`src/rtl/regs_pkg.sv`:
```
// regs_32x32 shared definitions: default sizes, dump states, last index.
// Imported by the register file top and its dump sequencer.
package regs_pkg;

  localparam int WIDTH_D  = 32;
  localparam int NREGS_D  = 32;
  localparam int AW_D     = 5;
  localparam int LAST_IDX = NREGS_D - 1;

  typedef enum logic [1:0] {
    IDLE = 2'd0,
    READ = 2'd1,
    HOLD = 2'd2
  } dump_state_t;

endpackage

```
`src/rtl/regs_dump_fsm.sv`:
```
// Dump sequencer: walks idx 0..LAST, one READ + one HOLD per element.
// Ports: start/ready in; busy/valid/idx out; rd_addr/cap to storage.
module regs_dump_fsm
  import regs_pkg::*;
#(
  parameter int AW   = AW_D,
  parameter int LAST = LAST_IDX
) (
  input  logic          clk,
  input  logic          clear_n,
  input  logic          start,
  input  logic          ready,
  output logic          busy,
  output logic          valid,
  output logic [AW-1:0] idx,
  output logic [AW-1:0] rd_addr,
  output logic          cap
);

  localparam logic [AW-1:0] LAST_A = AW'(LAST);

  dump_state_t   state;
  dump_state_t   state_nxt;
  logic [AW-1:0] idx_nxt;

  always_ff @(posedge clk) begin
    if (!clear_n) begin
      state <= IDLE;
      idx   <= '0;
    end else begin
      state <= state_nxt;
      idx   <= idx_nxt;
    end
  end

  always_comb begin
    state_nxt = state;
    idx_nxt   = idx;
    unique case (state)
      IDLE: begin
        if (start) begin
          state_nxt = READ;
          idx_nxt   = '0;
        end
      end
      READ: state_nxt = HOLD;
      HOLD: begin
        if (ready) begin
          if (idx == LAST_A) begin
            state_nxt = IDLE;
          end else begin
            state_nxt = READ;
            idx_nxt   = idx + 1'b1;
          end
        end
      end
      default: state_nxt = IDLE;
    endcase
  end

  assign busy    = (state != IDLE);
  assign valid   = (state == HOLD);
  assign cap     = (state == READ);
  assign rd_addr = idx;

endmodule

```
`src/rtl/regs_32x32.sv`:
```
// 32x32 register file: two registered read ports plus a dump port.
// Ports: we/waddr/wdata write; ra_*/rb_* reads; dump_* valid/ready stream.
module regs_32x32
  import regs_pkg::*;
#(
  parameter int WIDTH = WIDTH_D,
  parameter int NREGS = NREGS_D,
  parameter int AW    = AW_D
) (
  input  logic             clk,
  input  logic             clear_n,
  input  logic             we,
  input  logic [AW-1:0]    waddr,
  input  logic [WIDTH-1:0] wdata,
  input  logic [AW-1:0]    ra_addr,
  output logic [WIDTH-1:0] ra_data,
  input  logic [AW-1:0]    rb_addr,
  output logic [WIDTH-1:0] rb_data,
  input  logic             dump_start,
  output logic             dump_busy,
  output logic             dump_valid,
  input  logic             dump_ready,
  output logic [AW-1:0]    dump_idx,
  output logic [WIDTH-1:0] dump_data
);

  logic [WIDTH-1:0] mem [NREGS];
  logic [AW-1:0]    d_addr;
  logic             d_cap;

  // Write-first: a same-cycle write to the read address wins.
  function automatic logic [WIDTH-1:0] rd(input logic [AW-1:0] a);
    if (a == '0) return '0;
    if (we && waddr == a) return wdata;
    return mem[a];
  endfunction

  regs_dump_fsm #(
    .AW   (AW),
    .LAST (NREGS - 1)
  ) u_fsm (
    .clk     (clk),
    .clear_n (clear_n),
    .start   (dump_start),
    .ready   (dump_ready),
    .busy    (dump_busy),
    .valid   (dump_valid),
    .idx     (dump_idx),
    .rd_addr (d_addr),
    .cap     (d_cap)
  );

  always_ff @(posedge clk) begin
    if (!clear_n) begin
      mem       <= '{default: '0};
      ra_data   <= '0;
      rb_data   <= '0;
      dump_data <= '0;
    end else begin
      if (we && waddr != '0) mem[waddr] <= wdata;
      ra_data <= rd(ra_addr);
      rb_data <= rd(rb_addr);
      // Captured once per element, so HOLD-time writes leave it intact.
      if (d_cap) dump_data <= rd(d_addr);
    end
  end

endmodule

```
`config.mk`:
```
export PLATFORM = ihp-sg13g2
export DESIGN_NAME = regs_32x32
export DESIGN_NICKNAME = d
export VERILOG_FILES = /design/src/rtl/regs_pkg.sv /design/src/rtl/regs_dump_fsm.sv /design/src/rtl/regs_32x32.sv
export SDC_FILE = /design/constraint.sdc
export NUM_CORES = 2
export LEC_CHECK = 0
export ABC_AREA = 1
export BUFFER_PORTS_ARGS = -buffer_cell sg13g2_buf_2
export CAP_MARGIN = 20
export CORE_ASPECT_RATIO = 2
export CORE_MARGIN = 22
export CORE_UTILIZATION = 55
export DETAILED_ROUTE_END_ITERATION = 12
export GPL_ROUTABILITY_DRIVEN = 0
export PLACE_DENSITY_LB_ADDON = 0.25
export SYNTH_ARGS = -nofsm -noshare
export SYNTH_HDL_FRONTEND = slang
export SYNTH_SLANG_ARGS = --single-unit
```
`constraint.sdc`:
```
create_clock -name clk -period 1.75 [get_ports clk]
set_input_delay 0.175 -clock clk [delete_from_list [all_inputs] [get_ports clk]]
set_output_delay 0.175 -clock clk [all_outputs]
set_load 0.01 [all_outputs]
```
======== Word level (Yosys, flattened, before mapping) ========
Index checks and enable logic that the tools add are counted.
operators by class
  add/sub/neg operators ................... 1
  reductions and logical operators ........ 14
  muxes and demuxes ....................... 49
  eq/ne operators ......................... 9
  $lt $le $gt $ge ......................... 5
  bitwise gates (word level) .............. 4
operator list
  operator                                                     count
  bitwise mux 1024 bit                                         1
  two-way mux 32 bit                                           19
  binary-select mux 32 bit (select 5 bit)                      3
  demux 32 bit (select 5 bit)                                  1
  >= comparator 6 bit (second input constant)                  4
  NOT 5 -> 6 bit                                               4
  two-way mux 1 bit                                            18
  == test 5 bit                                                3
  logical NOT 5 bit                                            3
  two-way mux 5 bit                                            3
  case mux 5 bit (2 select lines)                              1
  less-than comparator 6 x 1 -> 1 bit (second input constant)  1
  case mux 2 bit (3 select lines)                              1
  adder 5 x 1 -> 5 bit (second input constant)                 1
  == test 5 bit (second input constant)                        1
  logical AND 1 bit                                            5
  nonzero test 5 bit                                           1
  two-way mux 2 bit                                            2
  inequality test 2 bit (second input constant)                2
  AND reduction 4 bit                                          1
  nonzero test 2 bit                                           2
  == test 2 x 1 -> 1 bit (second input constant)               1
  == test 2 bit (second input constant)                        1
  logical NOT 2 bit                                            1
  2 further kinds                                              2
word-level totals
  word-level logic and storage cells ...... 119
  register bits ........................... 1127
  bits of input ports ..................... 52

======== Longest topological paths before layout ========
  depth in word-level cells ............... 9
  depth in mapped cells ................... 16
  depth with buffers taken out ............ 13

======== Hierarchy ========
Synthesis repeated with hierarchy kept, for this count alone.
second synthesis, totals
  cell total of the unflattened synthesis .. 10338
  area total of the unflattened synthesis .. 138027.7 µm²
modules (own cells, without submodules)
  module         instances  cells each  area an instance (µm²)  seq. area each (µm²)
  regs_32x32     1          10280       137262.0                53299.8
  regs_dump_fsm  1          58          765.7                   342.9

======== Least setup slack after synthesis ========
Ideal clock, no wire load.
  path type ............................... flip-flop to flip-flop
  from .................................... reg u_fsm.idx[1]
  to ...................................... reg dump_data[19]
  path slack .............................. 0.477 ns
  arrival time ............................ 1.145 ns
  cell stages (with the launch flop) ...... 16
  path buffers ............................ 5
  data required time ...................... 1.622 ns
  library setup time ...................... 0.128 ns
  cells stage by stage .................... dfrbpq_1 -> buf_16 -> nand2_2 -> buf_8 -> buf_16 -> buf_16 -> buf_16 -> nor2_1 -> a21oi_1 -> nand2_1 -> nand3_1 -> nand2_1 -> nand2_2 -> nand2_2 -> nand2_2 -> a21oi_2
on the way
  cells in the longest elaborated chain, start to end .. 8
  elaborated cells between the ends (all ways) .. 17
  classes of those cells .................. eq/ne: 1; mux: 13; bitwise: 1; reduce/logical: 2
ends and longest elaborated chain
  what                                                                                             line                 source
  from (decl)                                                                                      regs_dump_fsm.sv:15  output logic [AW-1:0] idx,
  from (signal assigned)                                                                           regs_dump_fsm.sv:32  idx <= idx_nxt;
  parallel branches: the longest is 7 deep, another holds binary-select mux 32 bit (select 5 bit)  --
  two-way mux 32 bit (*)                                                                           regs_32x32.sv:34     if (we && waddr == a) return wdata;
  to (signal assigned)                                                                             regs_32x32.sv:64     if (d_cap) dump_data <= rd(d_addr);
  to (decl)                                                                                        regs_32x32.sv:24     output logic [WIDTH-1:0] dump_data
Every way passes the cells marked *. The select of a mux whose other input is x is not followed.
A chain may end at the register's enable or synchronous reset.

======== Final worst setup path ========
  from .................................... reg u_fsm.idx[0]
  to ...................................... reg dump_data[14]
Same word-level chain as after synthesis.

==> results.md <==
- Chip Height: 755.9 um
- Mapped Avg Cell Area: 13.36 sq um
- Worst-Margin Slew: 0.4923 ns
- Clock buffer count from CTS: 178
- Setup violations, final: 1
- Global-route wire length before repair: 709700 um
- I/O Pins: 155
- Period utilization: 100.1%
- CTS Root Cell: buf_16
- Top cells by area, synth: dfrbpq_1 38%, a21oi_1 13%, o21ai_1 11%
- Sequential area share after synthesis: 38.50%
- Final hold vios: 0
- Crit path from: u_fsm.idx[0]$_SDFFE_PN0P_
- # Max-Cap Violations: 0
- Layout area overhead: 16.59%
- Worst skew pair latency: 0.41 ns
- Iteration-0 DRC Markers: 11286
- P_leak: 6617 nW
- Synthesized cell area: 0.1394 sq mm
- Critical Path AT: 2.02 ns
- R2R Setup Slk: -0.001 ns
- Setup crit end: dump_data[14]$_SDFFE_PN0P_
- Final non-filler cell total: 12500
- Switching Share: 21.65%
- Post-synth top cells: 1974 x a21oi_1, 1687 x o21ai_1, 1095 x dfrbpq_1
- Final ANT Viol Nets: 0
- Sinks on Clock Net: 1095
- Post-layout util: 64.28%
- Die width: 399.9 um
- Startpoint types: flip-flop
- Port Buffers: 154
- Count of different cell masters after synthesis: 34
- Final setup margin: -0.001154 ns
- Slew Viols, Final: 0
- Vias: 90074
- Sequential power share: 50.1%
- Crit end category: flip-flop
- Maximum clock rate: 571.1 MHz
- Detailed placer's ending HPWL: 412500 um
- Buffers & Inverters on Critical Path: 6
- Pins over their fanout limit: 0
- Yosys top cell area share: 38.50%
- Vias in the first global route: 78928
- Top FF cell, synth: dfrbpq_1
- Drt wl/cell: 41.61 um
- Antenna violations before repair: 10
- Tapcells: 0
- CTS tree: built
- Pint: 0.05428 W
- PwrDens: 426.4 mW/mm^2
- Run status: complete, but fails checks
- GRT Total Usage: 21.60%
- Yosys warns: 1
- CTS HTree Levels: 5
- Failing checks: setup timing
- Tot Pwr: 0.06928 W
- Rel. slew slack: 80.36%
- Critical Path Slowest Stage Cell: dfrbpq_2
- CP Depth: 17
- Core footprint: 0.2528 sq mm
- Crit Reg-Reg Startpoint: u_fsm.idx[0]$_SDFFE_PN0P_
- Hold depth: 3
- Clock Power Share: 36.7%
- Max incr delay on CP: 0.23 ns
- CP Max Fanout: 8
- CP dominant cell by count: nand2_1
- Crit path time final: 1.751 ns
- Worst reg2reg path endpoint: dump_data[14]$_SDFFE_PN0P_
- Pin count of the biggest net entering global routing: 9
- Total global routing overflow: 0
- Layout Skew: 0.01235 ns
- Final WL: 520100 um
- DRT Pass-1 Iters: 6
- #FFs+latches synth: 1095
- FP Rows: 188
- Crit path kind: flip-flop to flip-flop
- RSZ-0062 raised after global routing: yes
- Vias per cell: 7.206
- Starting density of the core: 55.14%
- Residual DRC: 0
- Combinational Power Share: 13.2%
- Nets: 12525
- R2r worst-path depth: 17
- WHS: 0.1391 ns
- Area leader, netlist: dfrbpq_1
- Critical Path RT: 2.01 ns
- Worst min-delay path category: input pin to flip-flop
- Share of layout cells above drive strength 1: 12.72%
- Die ar.: 0.3023 sq mm
- Crit path max-delay family: simple AND/OR/NAND/NOR gates
- Most frequent cell after synthesis: a21oi_1
- Worst VDD drop: 24.71 mV
- Clock Tree Buf Depth: 4
- Worst-path cell chain: buf_16 -> nor2_2 -> buf_2 -> buf_8 -> buf_16 -> buf_1 -> nand2_1 -> nand2_1 -> nor2_1 -> nor2_1 -> nor3_2 -> buf_2 -> nand2_1 -> nand2_1 -> nand2_1 -> nand2_2 -> a21oi_2
- Gate count of the mapped netlist: 10429
- Dpl cells: 12247
- Clk slew on worst S/H paths: 0.03 ns
- Net load switching power: 0.01500 W
worst reg2reg max path, delay by kind of cell (launching register included):
family,cells,stage delay [ns]
AND/OR/NAND/NOR,10,0.69
flip-flops,1,0.23
AO/OA/AOI/OAI,1,0.06
buffers and inverters,6,0.64
timing repair:
action | in CTS | in global routing
hold buffers | 23 | 3
endpoints found under the hold margin | 65 | 5
gates resized for setup | 41 | 185
endpoints found under the setup margin | 35 | 35
setup buffers | 4 | 19
pin swaps | 4 | 33
worst min-delay path by stage:
stage | start | to | slack [ns]
after floorplan | mem[898]$_SDFFE_PN0P_ | mem[898]$_SDFFE_PN0P_ | 0.29
after global placement | mem[518]$_SDFFE_PN0P_ | mem[518]$_SDFFE_PN0P_ | 0.30
after detailed placement | dump_data[24]$_SDFFE_PN0P_ | dump_data[24]$_SDFFE_PN0P_ | 0.31
after CTS | wdata[11] | mem[107]$_SDFFE_PN0P_ | 0.01
after global routing | wdata[13] | ra_data[13]$_SDFF_PP0_ | 0.003
final | wdata[10] | mem[778]$_SDFFE_PN0P_ | 0.14
flip-flops by register name, summed over array words and instances (netlist names):
name and count:
dump_data 32, mem 992, ra_data 32, rb_data 32, u_fsm.idx 5, u_fsm.state 2
cell families (layout without fill, tap and decap cells):
kind of cell / after synthesis / after routing / synth area share [%]
compound gates: 4110 / 4110 / 27.52
xor+xnor: 8 / 8 / 0.08333
buf+inv: 2428 / 3400 / 17.68
flops: 1095 / 1095 / 38.50
other cells: 1 / 1100 / 0.005208
simple gates: 2787 / 2787 / 16.22
power groups by stage:
stage               Combinational [W]  Sequential, W  Clock [W]
finish                        0.00913         0.0347     0.0255
global route                  0.00949         0.0347     0.0260
CTS                           0.00822         0.0347     0.0251
detailed placement            0.00809         0.0350          0
global placement              0.00802         0.0350          0
floorplan                     0.00523         0.0348          0
metal layers:
metal   wire [um]  vias up  part of all wire (%)  global-route usage (%)
Metal1          -    38869                     -                       -
Metal5       5319        -                   1.0                  0.1731
Metal4     120900      633                    23                   11.65
Metal3     191500     9868                    37                   28.70
Metal2     202400    40704                    39                   49.11
through the flow:
| step | setup WS, ns | TNS [ns] | instance area, sq um |
|---|---|---|---|
| 3_3_place_gp | -0.2145 | -4.005 | 151400 |
| 6_report | -0.001154 | -0.001154 | 162500 |
| 4_1_cts | -0.02815 | -0.02815 | 161000 |
| 2_1_floorplan | 0.4770 | 0 | 147300 |
| 5_1_grt | -0.05147 | -0.1694 | 162500 |
| 3_5_place_dp | -0.2210 | -4.873 | 151400 |
layout by cell type, fill, tap and decap left out, types with 13 or more instances in the layout:
| master | count |
|---|---|
| a21oi_1 | 1971 |
| o21ai_1 | 1687 |
| tiehi | 1095 |
| dfrbpq_1 | 1092 |
| inv_1 | 1038 |
| buf_1 | 1011 |
| nand2_1 | 984 |
| nand3_1 | 752 |
| nor2_1 | 640 |
| buf_2 | 565 |
| a22oi_1 | 373 |
| buf_8 | 274 |
| buf_16 | 245 |
| buf_4 | 211 |
| nand2_2 | 148 |
| nor3_1 | 113 |
| nor2_2 | 66 |
| a21oi_2 | 39 |
| a221oi_1 | 29 |
| nor2b_1 | 27 |
| dlygate4sd3_1 | 26 |
| inv_2 | 17 |
| nand3b_1 | 13 |
final cells by class:
cell class | instances | area, sq um
fill | 13367 | 90280
inverter | 1067 | 5948
sequential | 1095 | 53650
clock inverter | 1 | 5.443
timing repair buffer | 2131 | 24410
clock buffer | 201 | 9117
antenna | 5 | 27.22
multi-input combinational | 6905 | 61370
tie | 1095 | 7947
No activity file was read; power rests on OpenSTA's default activity.
